$ cat src/rtl/config_scan_loader_pkg.sv
// Shared definitions for the CLB configuration scan loader: CLB geometry,
// the derived chain length, words-per-load helper and the loader FSM states.
package config_scan_loader_pkg;

  localparam int CLB_IN_WIDTH   = 4;
  localparam int CONN_SEL_WIDTH = 3;

  // is_comb bit + connection-mux selects + LUT SRAM
  localparam int DEF_CHAIN_LEN  = CONN_SEL_WIDTH * CLB_IN_WIDTH + 2**CLB_IN_WIDTH + 1;
  localparam int DEF_WORD_WIDTH = 8;
  localparam int DEF_CNT_WIDTH  = 5;

  // Host words needed to cover the whole chain
  function automatic int num_words(input int chain_len, input int word_width);
    return (chain_len + word_width - 1) / word_width;
  endfunction

  localparam int DEF_NUM_WORDS = num_words(DEF_CHAIN_LEN, DEF_WORD_WIDTH);

  typedef enum logic [2:0] {
    ST_IDLE,
    ST_WAIT_WORD,
    ST_SHIFT,
    ST_VERIFY,
    ST_DONE
  } load_state_t;

endpackage

$ cat src/rtl/config_scan_loader_cfg_word_serializer.sv
// Parallel-load PISO for one host configuration word, LSB out first.
// bit_idx counts bits shifted out since the last load.
module cfg_word_serializer #(
  parameter int WORD_WIDTH = 8,
  parameter int IDX_WIDTH  = 3
) (
  input  logic                  clk,
  input  logic                  rst,
  input  logic                  load,
  input  logic                  shift,
  input  logic [WORD_WIDTH-1:0] data,
  output logic                  sout,
  output logic [IDX_WIDTH-1:0]  bit_idx
);

  logic [WORD_WIDTH-1:0] sreg;

  // Load a fresh word or move the next bit into position 0
  always_ff @(posedge clk) begin
    if (rst) begin
      sreg    <= '0;
      bit_idx <= '0;
    end else if (load) begin
      sreg    <= data;
      bit_idx <= '0;
    end else if (shift) begin
      sreg    <= sreg >> 1;
      bit_idx <= bit_idx + IDX_WIDTH'(1);
    end
  end

  assign sout = sreg[0];

endmodule

$ cat src/rtl/config_scan_loader.sv
// Bitstream loader feeding the CLB configuration scan chain. Host words are
// accepted over valid/ready and serialised LSB-first onto chain_sin while
// chain_sen is high; exactly CHAIN_LEN bits are shifted per load.
// Optional feature: define CONFIG_VERIFY_EN to add a recirculating readback
// pass that compares load parity against chain_sout parity.
module config_scan_loader
  import config_scan_loader_pkg::*;
#(
  parameter int WORD_WIDTH = DEF_WORD_WIDTH,
  parameter int CHAIN_LEN  = DEF_CHAIN_LEN,
  parameter int CNT_WIDTH  = DEF_CNT_WIDTH
) (
  input  logic                  clk,
  input  logic                  rst,
  input  logic                  start,
  input  logic [WORD_WIDTH-1:0] cfg_data,
  input  logic                  cfg_valid,
  output logic                  cfg_ready,
  output logic                  chain_sin,
  output logic                  chain_sen,
  input  logic                  chain_sout,
  output logic                  busy,
  output logic                  done,
  output logic                  verify_err
);

  localparam int IDX_WIDTH = (WORD_WIDTH > 1) ? $clog2(WORD_WIDTH) : 1;
  localparam logic [CNT_WIDTH-1:0] LAST_BIT = CNT_WIDTH'(CHAIN_LEN - 1);
  localparam logic [IDX_WIDTH-1:0] LAST_IDX = IDX_WIDTH'(WORD_WIDTH - 1);

  load_state_t          state;
  logic [CNT_WIDTH-1:0] bit_cnt;
  logic                 ser_load;
  logic                 ser_shift;
  logic                 ser_bit;
  logic [IDX_WIDTH-1:0] bit_idx;

  assign ser_load  = (state == ST_WAIT_WORD) && cfg_valid && cfg_ready;
  assign ser_shift = (state == ST_SHIFT);

  cfg_word_serializer #(
    .WORD_WIDTH (WORD_WIDTH),
    .IDX_WIDTH  (IDX_WIDTH)
  ) u_ser (
    .clk     (clk),
    .rst     (rst),
    .load    (ser_load),
    .shift   (ser_shift),
    .data    (cfg_data),
    .sout    (ser_bit),
    .bit_idx (bit_idx)
  );

`ifdef CONFIG_VERIFY_EN
  logic                 load_par;
  logic                 rb_par;
  logic [CNT_WIDTH-1:0] vfy_cnt;
`endif

  // Loader FSM with registered handshake, chain-enable and status outputs
  always_ff @(posedge clk) begin
    if (rst) begin
      state      <= ST_IDLE;
      cfg_ready  <= 1'b0;
      chain_sen  <= 1'b0;
      busy       <= 1'b0;
      done       <= 1'b0;
      bit_cnt    <= '0;
`ifdef CONFIG_VERIFY_EN
      verify_err <= 1'b0;
      load_par   <= 1'b0;
      rb_par     <= 1'b0;
      vfy_cnt    <= '0;
`endif
    end else begin
      case (state)
        ST_IDLE, ST_DONE: begin
          if (start) begin
            state     <= ST_WAIT_WORD;
            cfg_ready <= 1'b1;
            busy      <= 1'b1;
            done      <= 1'b0;
            bit_cnt   <= '0;
`ifdef CONFIG_VERIFY_EN
            verify_err <= 1'b0;
            load_par   <= 1'b0;
            rb_par     <= 1'b0;
            vfy_cnt    <= '0;
`endif
          end
        end
        ST_WAIT_WORD: begin
          if (ser_load) begin
            state     <= ST_SHIFT;
            cfg_ready <= 1'b0;
            chain_sen <= 1'b1;
          end
        end
        ST_SHIFT: begin
          bit_cnt <= bit_cnt + CNT_WIDTH'(1);
`ifdef CONFIG_VERIFY_EN
          load_par <= load_par ^ ser_bit;
`endif
          // Chain completion wins over word completion, so surplus bits of
          // the final word are never shifted
          if (bit_cnt == LAST_BIT) begin
`ifdef CONFIG_VERIFY_EN
            state <= ST_VERIFY;
`else
            state     <= ST_DONE;
            chain_sen <= 1'b0;
            busy      <= 1'b0;
            done      <= 1'b1;
`endif
          end else if (bit_idx == LAST_IDX) begin
            state     <= ST_WAIT_WORD;
            chain_sen <= 1'b0;
            cfg_ready <= 1'b1;
          end
        end
`ifdef CONFIG_VERIFY_EN
        ST_VERIFY: begin
          rb_par  <= rb_par ^ chain_sout;
          vfy_cnt <= vfy_cnt + CNT_WIDTH'(1);
          if (vfy_cnt == LAST_BIT) begin
            state      <= ST_DONE;
            chain_sen  <= 1'b0;
            busy       <= 1'b0;
            done       <= 1'b1;
            // Fold in the final readback bit that rb_par has not seen yet
            verify_err <= load_par ^ rb_par ^ chain_sout;
          end
        end
`endif
        default: begin
          state     <= ST_IDLE;
          cfg_ready <= 1'b0;
          chain_sen <= 1'b0;
          busy      <= 1'b0;
        end
      endcase
    end
  end

`ifdef CONFIG_VERIFY_EN
  // Recirculate the chain during readback so its contents are restored
  assign chain_sin = (state == ST_VERIFY) ? chain_sout : (chain_sen & ser_bit);
`else
  logic unused_sout;
  assign unused_sout = chain_sout;
  assign chain_sin   = chain_sen & ser_bit;
  assign verify_err  = 1'b0;
`endif

endmodule
$ cat config.mk
export PLATFORM = ihp-sg13g2
export DESIGN_NAME = config_scan_loader
export DESIGN_NICKNAME = d
export VERILOG_FILES = /design/src/rtl/config_scan_loader_pkg.sv /design/src/rtl/config_scan_loader_cfg_word_serializer.sv /design/src/rtl/config_scan_loader.sv
export SDC_FILE = /design/constraint.sdc
export NUM_CORES = 1
export LEC_CHECK = 0
export ABC_AREA = 0
export BUFFER_PORTS_ARGS = -buffer_cell sg13g2_buf_1
export CAP_MARGIN = 20
export CORE_UTILIZATION = 51
export DETAILED_ROUTE_END_ITERATION = 7
export GPL_TIMING_DRIVEN = 1
export PLACE_DENSITY = 0.73
export SETUP_SLACK_MARGIN = 0.15
export SYNTH_ARGS = -nofsm -noshare
export SYNTH_HDL_FRONTEND = slang
export SYNTH_SLANG_ARGS = --single-unit
$ cat constraint.sdc
create_clock -name clk -period 0.96 [get_ports clk]
set_clock_uncertainty 0.1 [all_clocks]
set_input_delay 0.24 -clock clk [delete_from_list [all_inputs] [get_ports clk]]
set_output_delay 0.24 -clock clk [all_outputs]
set_load 0.01 [all_outputs]
; Word level (Yosys, flattened, before mapping)
; Index checks and enable logic that the tools add are counted.
[totals]
output_inout_bits = 6
ff_bits = 23
in_bits = 13
elab_cells = 60
[op_classes]
mux = 23
n_reduce_logical = 13
bitwise = 3
addsub = 2
eq_ne = 11
[ops]
columns = cell, count
row1 = $mux 8, 2
row2 = $mux 3, 4
row3 = $reduce_and 3->1, 4
row4 = $mux 1, 10
row5 = $pmux 5 s2, 1
row6 = $pmux 1 s3, 3
row7 = $pmux 3 s3, 1
row8 = $eq 3x3->1 const B, 2
row9 = $ne 2x2->1 const B, 3
row10 = $add 5x1->5 const B, 1
row11 = $eq 5x5->1 const B, 1
row12 = $mux 5, 1
row13 = $ne 2x1->1 const B, 2
row14 = $reduce_and 4->1, 1
row15 = $reduce_bool 2->1, 2
row16 = $reduce_or 2->1, 2
row17 = $add 3x1->3 const B, 1
row18 = $eq 3x1->1 const B, 1
row19 = $eq 3x2->1 const B, 1
row20 = $logic_not 3->1, 1
row21 = $ne 3x1->1 const B, 1
row22 = $logic_and 1x1->1, 2
row23 = $not 1->1, 2
row24 = $pmux 1 s2, 1
row25 = other kinds (2), 2

; Depth between registers and ports, before layout
; Gate-level depths: netlist of the first run.
[logic_depth]
depth_word = 5
depth_mapped = 6
ltp_nobuf = 4

; Modules after synthesis
; From an unflattened synthesis of the first run, not the netlist that was laid out.
[hier_totals]
hier_cells = 146
area_unflattened_um2 = 2453.0
[modules_own_cells]
columns = mod, instances, area_per_inst_um2, seq_area_each_um2, cells_each
row1 = config_scan_loader, 1, 1371.6, 587.9, 90
row2 = cfg_word_serializer, 1, 1081.4, 538.9, 56

; Worst setup path after synthesis of the first run
; OpenSTA, ideal clock, no wires.
[synth_path]
kind = reg-to-reg
from = reg state[2]
to = reg state[1]
setup_slack_ns = -0.022
path_stages_with_launch = 6
arrival_ns = 0.744
setup_time_ns = 0.138
period_less_slack_ns = 0.982
path_buffers = 1
required_time_ns = 0.722
cell_sequence = dfrbpq_1 nor2_2 and2_1 buf_8 nand3_1 a221oi_1
[synth_between]
elab_chain_len = 5
word_cells_on_any_way = 12
classes_between = eq/ne (6) / mux (1) / reduce/logical (5)
[synth_rtl]
columns = element, line_no
row1 = from (decl), config_scan_loader.sv:31  ; load_state_t state;
row2 = from (signal assigned), config_scan_loader.sv:63  ; state <= ST_IDLE;
row3 = from (signal assigned), config_scan_loader.sv:79  ; state <= ST_WAIT_WORD;
row4 = from (signal assigned), config_scan_loader.sv:94  ; state <= ST_SHIFT;
row5 = $eq 3x1->1, "config_scan_loader.sv:38, config_scan_loader.sv:76"
row6 = $logic_and 1x1->1 (2 in series), config_scan_loader.sv:38  ; assign ser_load = (state == ST_WAIT_WORD) && cfg_valid && cfg_ready;
row7 = $ne 2x2->1 (no line), -
row8 = $reduce_and 3->1 (no line), -
; Several ways; a longest one is shown, not always the timed one.
; A chain may end at the register's enable or synchronous reset.

; Worst setup path in the final report of the first run
[layout_path]
from = reg state[2]
to = reg u_ser.bit_idx[2]
[layout_between]
elab_chain_len = 4
word_cells_on_any_way = 5
classes_between = eq/ne (2) / reduce/logical (3)
[layout_rtl]
columns = element, line_no
row1 = $eq 3x1->1, config_scan_loader.sv:38
row2 = $logic_and 1x1->1 (2 in series), config_scan_loader.sv:38
row3 = $reduce_or 2->1 (no line), -
row4 = to (signal assigned), config_scan_loader_cfg_word_serializer.sv:28  ; bit_idx <= bit_idx + IDX_WIDTH'(1);
row5 = to (decl), config_scan_loader_cfg_word_serializer.sv:13  ; output logic [IDX_WIDTH-1:0] bit_idx
; Several ways; a longest one is shown, not always the timed one.

==> key figures, run 1 <==
Synth
  – Synth warnings: 1
  – Cell area after synthesis: 0.002248 mm^2
  – Unique masters post-synth: 29
  – Ys flop type: dfrbpq_1
  – Syn_area_per_cell: 16.78 um^2
  – Syn Inst Count: 134
  – Yosys reg bits: 23
  – Seq/Total Area, Yosys: 50.13%

Place
  – DP Area: 0.002615 mm^2
  – Placer Congestion: 0.4552
  – Detailed Place HPWL: 3141 um
  – Dpl cells: 185
  – I/O Buffers: 16

Setup path
  – Req. time, crit path: 950 ps
  – Top Family by Delay on Critical Path: simple AND/OR/NAND/NOR gates
  – Worst path cell trace: nor2_2 > buf_1 > buf_2 > nand4_1 > xor2_1 > nor3_1
  – Critical Path Source Type: flop
  – Crit path capture type: flop
  – Worst-path maximum fanout: 4
  – WP data arrival: 980 ps
  – Slowest CP cell: dfrbpq_2
  – Buffers & Inverters on Critical Path: 2
  – Setup Crit Path Kind: reg -> reg
  – Slowest stage delay, CP: 210 ps

Clock network
  – Clk sink count: 23
  – CTS buffer count: 5
  – CTS Hold Buffers Added: 0
  – Reg clk slew, reported paths: 70 ps
  – CTS tree: built
  – Root buf cell: buf_2
  – Max Root-Sink Buffers: 2
  – H-tree lvl count: 2
  – Clock latency reported for the late side of the worst-skew pair: 220 ps

Finish
  – Synth-to-layout area growth: 33.49%
  – Final std cells w/o fill: 211
  – N_diodes: 0
  – Commonest cells after routing, fill and taps aside: 33 x buf_1, 23 x tiehi, 21 x buf_2
  – Final core utilization: 71.02%
  – Fin nets: 223
  – Design area: 0.003001 mm^2
  – Most common cell after layout, fill and taps aside: buf_1
  – Share of layout cells above drive strength 1: 26.07%

Job
  – Max_cap viols: 0

Timing
  – RSZ-0062 raised after global routing: yes
  – Final Hold Fails: 0
  – Minimum clock period: 992.5 ps
  – Setup Viol. Count Final: 7
  – Hold Worst Slack: 95.47 ps
  – Slew @ Worst Pin: 162.8 ps
  – Worst slew margin: 93.51%
  – FMAX: 1.008 GHz
  – Setup ws final: -32.45 ps
  – Max-slew violations: 0
  – Tcrit/Tclk final: 103.4%
  – Max-fanout violation count: 0

Global route
  – First-pass GRT wire length: 7070 um
  – Largest net degree at the start of global routing: 9
  – Tot GR Track Use: 6.226%
  – Vias in the first global route: 1158
  – Initial antenna violation count: 0
  – Gr ovfl total: 0

Die
  – DIE WIDTH: 101.4 um
  – Core Rows: 17
  – Starting Density: 53.20%
  – Tap cells: 0
  – IO Pins: 19
  – Die height: 101.4 um
  – CORE AREA: 0.004226 mm^2
  – Die ar.: 0.01028 mm^2

Route
  – Drt pass-1 iters: 4
  – DR iter-0 viols: 100
  – Drt drc: 0
  – WL final: 4539 um
  – Vias/cell: 5.592
  – Routed WL per cell: 21.51 um
  – DR vias: 1180
  – Antenna viol nets, final: 0

Run status
  – Violated checks: setup timing
  – Run status: finished with violations

Min path
  – Hold Crit Class: in -> reg

Pwr
  – Peak supply drop: 0.004542 V
  – Power, Total: 1.972 mW
  – P per Cell Area: 657.2 mW/mm^2
  – Pleak: 93.51 nW
timing repair:
item,CTS,global route
resized for setup,23,16
endpoints found under the setup margin,28,28
pin swaps,18,17
setup buffers,10,8
state kept, by name, summed over array words and instances (netlist names):
register,count
chain_sen,1
u_ser.sreg,8
bit_cnt,5
u_ser.bit_idx,3
done,1
state,3
cfg_ready,1
busy,1
path summary, 6_finish.rpt:
check,slack (ps),from,cells after the start,endpoint
setup / recovery,-30,state[2]$_SDFFE_PP0P_,6,u_ser.bit_idx[2]$_SDFFE_PP0P_
hold / removal,100,cfg_data[7],3,u_ser.sreg[7]$_SDFFE_PP0P_
setup reg to reg,-30,state[2]$_SDFFE_PP0P_,6,u_ser.bit_idx[2]$_SDFFE_PP0P_
hold reg to reg,210,busy$_SDFFE_PP0P_,2,busy$_SDFFE_PP0P_
routing by layer:
layer / share of wire (%) / GRT usage (%) / routed length, um / vias up
Metal2: 56 / 17.75 / 2556 / 506
Metal1: - / - / - / 624
Metal5: 0 / 0 / 0 / -
Metal4: 7.1 / 0.6106 / 320 / 0
Metal3: 37 / 8.018 / 1663 / 50
cells by family (layout without fill, tap and decap cells):
| kind of cell | Yosys count | count (layout) | share of synthesized area (%) |
|---|---|---|---|
| buf+inv | 16 | 71 | 7.265 |
| xor+xnor | 5 | 5 | 3.229 |
| mux | 2 | 2 | 1.614 |
| flops | 23 | 23 | 50.13 |
| compound gates | 32 | 32 | 15.25 |
| other cells | 2 | 24 | 0.6457 |
| simple gates | 54 | 54 | 21.87 |
stage by stage:
step / setup WS (ps) / setup TNS, ps
finish: -32.45 / -124.4
global route: -105.7 / -1194
CTS: -16.49 / -37.59
detailed placement: -54.24 / -273.3
global placement: -22.74 / -81.81
floorplan: 18.60 / 0
layout make-up:
type / instances / area [um^2]
clock buffer: 7 / 59.88
clock inverter: 1 / 5.443
fill: 204 / 1225
inverter: 6 / 32.66
multi-input combinational: 93 / 1011
sequential: 23 / 1139
tie: 24 / 174.2
timing repair buffer: 57 / 578.8
power by group:
part	internal, mW	switching (mW)
Sequential	1.33	0.0206
Clock	0.131	0.218
Combinational	0.138	0.133
synthesized netlist by cell type (all sizes together), types with 2 or more instances:
| library cell | count | area share [%] |
|---|---|---|
| nor2 | 7 | 2.4 |
| xor2 | 4 | 2.6 |
| mux2 | 2 | 1.6 |
| dfrbpq | 23 | 50 |
| a221oi | 5 | 3.2 |
| nand4 | 4 | 1.9 |
| nand3 | 16 | 6.5 |
| o21ai | 3 | 1.2 |
| a22oi | 6 | 2.9 |
| a21o | 4 | 2.3 |
| nand2b | 4 | 1.6 |
| and2 | 4 | 1.6 |
| buf | 10 | 5.8 |
| a21oi | 14 | 5.7 |
| inv | 6 | 1.5 |
| nor3 | 4 | 1.6 |
| nand2 | 11 | 3.7 |
worst reg2reg max path, stage by stage, from the launching register on:
cell	delay, ps
dfrbpq_2	210
nor2_2	90
buf_1	80
buf_2	70
nand4_1	110
xor2_1	130
nor3_1	80
Note: power is estimated with default switching activity, not from simulation.
==> run 2, diff against run 1 <==
--- a/config.mk
+++ b/config.mk
@@ -8,10 +8,11 @@
 export ABC_AREA = 0
 export BUFFER_PORTS_ARGS = -buffer_cell sg13g2_buf_1
 export CAP_MARGIN = 20
-export CORE_UTILIZATION = 51
+export CORE_AREA = 18 18 81 84
 export DETAILED_ROUTE_END_ITERATION = 7
+export DIE_AREA = 0 0 99 102
 export GPL_TIMING_DRIVEN = 1
-export PLACE_DENSITY = 0.73
+export PLACE_DENSITY = 0.78
 export SETUP_SLACK_MARGIN = 0.15
 export SYNTH_ARGS = -nofsm -noshare
 export SYNTH_HDL_FRONTEND = slang
==> constraint.sdc (replaced) <==
create_clock -name clk -period 1.3 [get_ports clk]
set_clock_uncertainty 0.1 [all_clocks]
set_input_delay 0.325 -clock clk [delete_from_list [all_inputs] [get_ports clk]]
set_output_delay 0.325 -clock clk [all_outputs]
set_load 0.01 [all_outputs]
==> key figures, run 2 (synthesis results as in run 1) <==
Finish
  – Most common cell after layout, fill and taps aside: buf_1
  – Fin nets: 202
  – Share of layout cells above drive strength 1: 10.64%
  – Commonest cells after routing, fill and taps aside: 29 x buf_1, 23 x tiehi, 20 x dfrbpq_1
  – Largest registers: u_ser.sreg (8), bit_cnt (5)
  – Final std cells w/o fill: 188
  – Synth-to-layout area growth: 16.22%
  – Max reg flops: 8
  – N_diodes: 0
  – Most flop-heavy register: u_ser.sreg
  – Fill cells: 226

Place
  – Placer Congestion: 0.4704
  – Dpl cells: 175
  – Pre-CTS WS: 110.9 ps
  – Detailed Place HPWL: 2935 um
  – I/O Buffers: 16

Clock network
  – CTS tree: built
  – Root buf cell: buf_2
  – Max Root-Sink Buffers: 2
  – Clk sink count: 23
  – CTS Hold Buffers Added: 0
  – H-tree lvl count: 2
  – CTS buffer count: 5
  – Clock latency reported for the late side of the worst-skew pair: 200 ps
  – Reg clk slew, reported paths: 70 ps

Pwr
  – Peak supply drop: 0.003792 V
  – P per Cell Area: 518.6 mW/mm^2
  – Pleak: 93.19 nW

Run status
  – Run status: finished clean

Route
  – Vias/cell: 5.649
  – DR vias: 1062
  – DR iter-0 viols: 104
  – Antenna viol nets, final: 0
  – Drt pass-1 iters: 4
  – Drt drc: 0
  – Routed WL per cell: 20.67 um
  – WL final: 3886 um

Setup path
  – Cells on worst reg2reg path: 5
  – Worst-path maximum fanout: 6
  – Critical Path Source Type: flop
  – Reg2reg start: state[0]$_SDFFE_PP0P_
  – Worst setup path startpoint: state[0]$_SDFFE_PP0P_
  – FF-to-FF End: bit_cnt[3]$_SDFFE_PP0P_
  – Setup slack on the worst flop-to-flop path: 240 ps
  – Setup Crit Path Kind: reg -> reg
  – Crit path capture type: flop
  – Req. time, crit path: 1270 ps
  – WP data arrival: 1030 ps

Timing
  – Setup Viol. Count Final: 0
  – Tcrit/Tclk final: 81.53%
  – Final setup TNS: 0 ps
  – Worst slew margin: 91.80%
  – Setup ws final: 240.2 ps
  – Final Hold Fails: 0
  – Max-slew violations: 0
  – Slew @ Worst Pin: 205.7 ps
  – FMAX: 0.9435 GHz
  – Max-fanout violation count: 0
  – Minimum clock period: 1060 ps
  – RSZ-0062 raised after global routing: no

Die
  – Tap cells: 0
  – Core Rows: 17
  – IO Pins: 19
  – Starting Density: 56.06%
  – DIE WIDTH: 99 um
  – Die ar.: 0.01010 mm^2
  – CORE AREA: 0.004010 mm^2
  – Die height: 102 um

Global route
  – Tot GR Track Use: 5.715%
  – First-pass GRT wire length: 6321 um
  – Gr ovfl total: 0
  – Vias in the first global route: 1040
  – Largest net degree at the start of global routing: 9
  – Initial antenna violation count: 0

Min path
  – Cell count of the worst hold path: 3
  – Hold Path End: u_ser.sreg[7]$_SDFFE_PP0P_
  – Hold path start: cfg_data[7]
  – Hold Crit Class: in -> reg

Job
  – Max_cap viols: 0
-- run 2: changes by cell type in the layout (fill, tap and decap cells not counted), sizes merged --
cell / change
buf: -23
-- run 2: where the power goes --
part | total (mW) | switching [mW] | internal, mW
logic | 0.129 | 0.0777 | 0.0515
clock network | 0.227 | 0.148 | 0.0794
registers | 0.999 | 0.0159 | 0.983
total | 1.35 | 0.241 | 1.11
-- run 2: final cells by class --
type	instances	area (um^2)	area share (%)
multi-input cells	93	948.9	36.32
tie cells	24	174.2	6.667
flip-flops and latches	23	1132	43.33
repair buffers	36	274.0	10.49
clock buffers	5	45.36	1.736
clock inverters	1	5.443	0.2083
inverters	6	32.66	1.250
-- run 2: timing repair --
| action | CTS | global route |
|---|---|---|
| hold endpoints to repair | 0 | 0 |
| gates resized for setup | 1 | 9 |
| setup buffers | 5 | 2 |
| pin swaps | 1 | 2 |
| setup endpoints to repair | 9 | 16 |
-- run 2: routing by layer --
layer   track usage (%)  vias to the layer above  routed length (um)
Metal2            15.37                      458                2233
Metal5                0                        -                   0
Metal1                -                      577                   -
Metal4                0                        0                 126
Metal3            8.213                       27                1526
-- run 2: worst max-delay path: stages, from the launching register on --
cell      delay [ps]
dfrbpq_2         230
nor2_2           120
buf_1            110
nand4_1          130
xor2_1           130
nor3_1           110
-- run 2: metrics by stage --
step | util, % | instance area, um^2 | hold slack, ps | power [mW]
global route | 65.16 | 2613 | 177.9 | 1.410
detailed placement | 62.08 | 2489 | 196.7 | 1.131
floorplan | - | 2408 | 180.4 | 1.104
CTS | 64.34 | 2580 | 199.1 | 1.353
global placement | 62.08 | 2489 | 189.3 | 1.127
finish | 65.16 | 2613 | 204.6 | 1.355
-- run 2: worst max-delay path by stage --
stage / to / slack (ps) / cells after the start
2_1_floorplan: state[1]$_SDFFE_PP0P_ / 320 / 5
3_3_place_gp: u_ser.sreg[6]$_SDFFE_PP0P_ / 150 / 5
3_5_place_dp: u_ser.sreg[6]$_SDFFE_PP0P_ / 110 / 5
4_1_cts: u_ser.sreg[2]$_SDFFE_PP0P_ / 170 / 6
5_1_grt: u_ser.bit_idx[1]$_SDFFE_PP0P_ / 160 / 5
6_report: bit_cnt[3]$_SDFFE_PP0P_ / 240 / 5
==> run 3, diff against run 2 <==
--- a/config.mk
+++ b/config.mk
@@ -8,11 +8,10 @@
 export ABC_AREA = 0
 export BUFFER_PORTS_ARGS = -buffer_cell sg13g2_buf_1
 export CAP_MARGIN = 20
-export CORE_AREA = 18 18 81 84
+export CORE_UTILIZATION = 51
 export DETAILED_ROUTE_END_ITERATION = 7
-export DIE_AREA = 0 0 99 102
 export GPL_TIMING_DRIVEN = 1
-export PLACE_DENSITY = 0.78
+export PLACE_DENSITY = 0.73
 export SETUP_SLACK_MARGIN = 0.15
 export SYNTH_ARGS = -nofsm -noshare
 export SYNTH_HDL_FRONTEND = slang
==> constraint.sdc (replaced) <==
create_clock -name clk -period 0.9 [get_ports clk]
set_clock_uncertainty 0.1 [all_clocks]
set_input_delay 0.225 -clock clk [delete_from_list [all_inputs] [get_ports clk]]
set_output_delay 0.225 -clock clk [all_outputs]
set_load 0.01 [all_outputs]
==> key figures, run 3 (synthesis results as in run 1) <==
Route
  – Vias/cell: 5.425
  – Antenna viol nets, final: 0
  – Routed WL per cell: 19.47 um
  – Drt drc: 0
  – Drt pass-1 iters: 4
  – WL final: 4303 um
  – DR vias: 1199
  – DR iter-0 viols: 92

Pwr
  – Peak supply drop: 0.003580 V
  – Pleak: 89.28 nW
  – Power, Total: 2.105 mW
  – P per Cell Area: 675.7 mW/mm^2

Run status
  – Run status: finished with violations
  – Violated checks: setup timing

Die
  – IO Pins: 19
  – DIE WIDTH: 101.4 um
  – CORE AREA: 0.004226 mm^2
  – Core Rows: 17
  – Tap cells: 0
  – Starting Density: 53.20%
  – Die ar.: 0.01028 mm^2
  – Die height: 101.4 um

Clock network
  – Max Root-Sink Buffers: 2
  – H-tree lvl count: 2
  – Reg clk slew, reported paths: 70 ps
  – Clock latency reported for the late side of the worst-skew pair: 200 ps
  – CTS tree: built
  – Clk sink count: 23
  – CTS Hold Buffers Added: 0
  – CTS buffer count: 5
  – Root buf cell: buf_2

Global route
  – Vias in the first global route: 1184
  – Largest net degree at the start of global routing: 9
  – Initial antenna violation count: 0
  – Gr ovfl total: 0
  – First-pass GRT wire length: 7063 um
  – Tot GR Track Use: 6.146%

Setup path
  – WP data arrival: 980 ps
  – Worst-path maximum fanout: 6
  – Crit path capture type: flop
  – Setup slack on the worst flop-to-flop path: -100 ps
  – Req. time, crit path: 880 ps
  – Setup Crit Path Kind: reg -> reg
  – Critical Path Source Type: flop

Finish
  – Final std cells w/o fill: 221
  – Fin nets: 233
  – Commonest cells after routing, fill and taps aside: 45 x buf_1, 23 x tiehi, 17 x dfrbpq_1
  – Share of layout cells above drive strength 1: 23.08%
  – Fill cells: 199
  – Design area: 0.003115 mm^2
  – Synth-to-layout area growth: 38.58%
  – Most flop-heavy register: u_ser.sreg
  – Largest registers: u_ser.sreg (8), bit_cnt (5)
  – N_diodes: 0
  – Max reg flops: 8
  – Most common cell after layout, fill and taps aside: buf_1

Timing
  – Tcrit/Tclk final: 111.4%
  – Setup ws final: -102.5 ps
  – Final Hold Fails: 0
  – Minimum clock period: 1003 ps
  – Slew @ Worst Pin: 176.7 ps
  – RSZ-0062 raised after global routing: yes
  – Setup Viol. Count Final: 24
  – FMAX: 0.9975 GHz
  – Max-fanout violation count: 0
  – Worst slew margin: 92.95%
  – Max-slew violations: 0
  – Final setup TNS: -1316 ps

Place
  – Placer Congestion: 0.4601
  – Dpl cells: 196
  – I/O Buffers: 16
  – DP Area: 0.002707 mm^2
  – Detailed Place HPWL: 3202 um

Job
  – Max_cap viols: 0

Min path
  – Hold Crit Class: in -> reg
==> run 3: per-layer routing <==
metal   global-route usage, %  part of all wire [%]  vias to the layer above  routed length, um
Metal4                      0                   3.8                        0                163
Metal2                  17.66                    58                      525               2476
Metal1                      -                     -                      642                  -
Metal3                  8.259                    39                       32               1663
Metal5                      0                     0                        -                  0
==> run 3: where the power goes <==
group / switching (mW) / internal (mW)
combinational: 0.140 / 0.160
sequential: 0.0212 / 1.42
clock: 0.224 / 0.139
total: 0.385 / 1.72
==> run 3: critical path: stages (launching register included) <==
cell      delay [ps]
dfrbpq_2         220
nor2_2            80
buf_2            110
nand2_2          130
mux2_1           150
o21ai_1           90
==> run 3: repair_timing <==
action                     in CTS  in global routing
gates resized for setup        26                 11
setup endpoints to repair      28                 28
hold endpoints to repair        0                  0
setup buffers                  12                  5
pin swaps                      26                 22
==> run 3: stage by stage <==
stage,hold slack (ps),util (%),worst slack (ps)
2_1_floorplan,180.4,-,-41.40
3_3_place_gp,189.1,64.06,-91.83
3_5_place_dp,191.5,64.06,-118.6
4_1_cts,81.72,71.32,-86.56
5_1_grt,76.11,73.72,-170.4
6_report,85.95,73.72,-102.5
==> run 3: path summary, 6_finish.rpt <==
check / start / end / depth (start not counted)
setup reg to reg: state[0]$_SDFFE_PP0P_ / bit_cnt[1]$_SDFFE_PP0P_ / 5
hold / removal: cfg_data[7] / u_ser.sreg[7]$_SDFFE_PP0P_ / 3
hold reg to reg: u_ser.sreg[5]$_SDFFE_PP0P_ / u_ser.sreg[5]$_SDFFE_PP0P_ / 2
setup / recovery: state[0]$_SDFFE_PP0P_ / bit_cnt[1]$_SDFFE_PP0P_ / 5
==> run 3: final cells by class <==
| cell class | count | area [um^2] | area share, % |
|---|---|---|---|
| multi-input cells | 93 | 1005 | 32.27 |
| repair buffers | 67 | 700.4 | 22.48 |
| clock buffers | 7 | 59.88 | 1.922 |
| flip-flops and latches | 23 | 1138 | 36.52 |
| inverters | 6 | 32.66 | 1.048 |
| clock inverters | 1 | 5.443 | 0.1747 |
| tie cells | 24 | 174.2 | 5.591 |
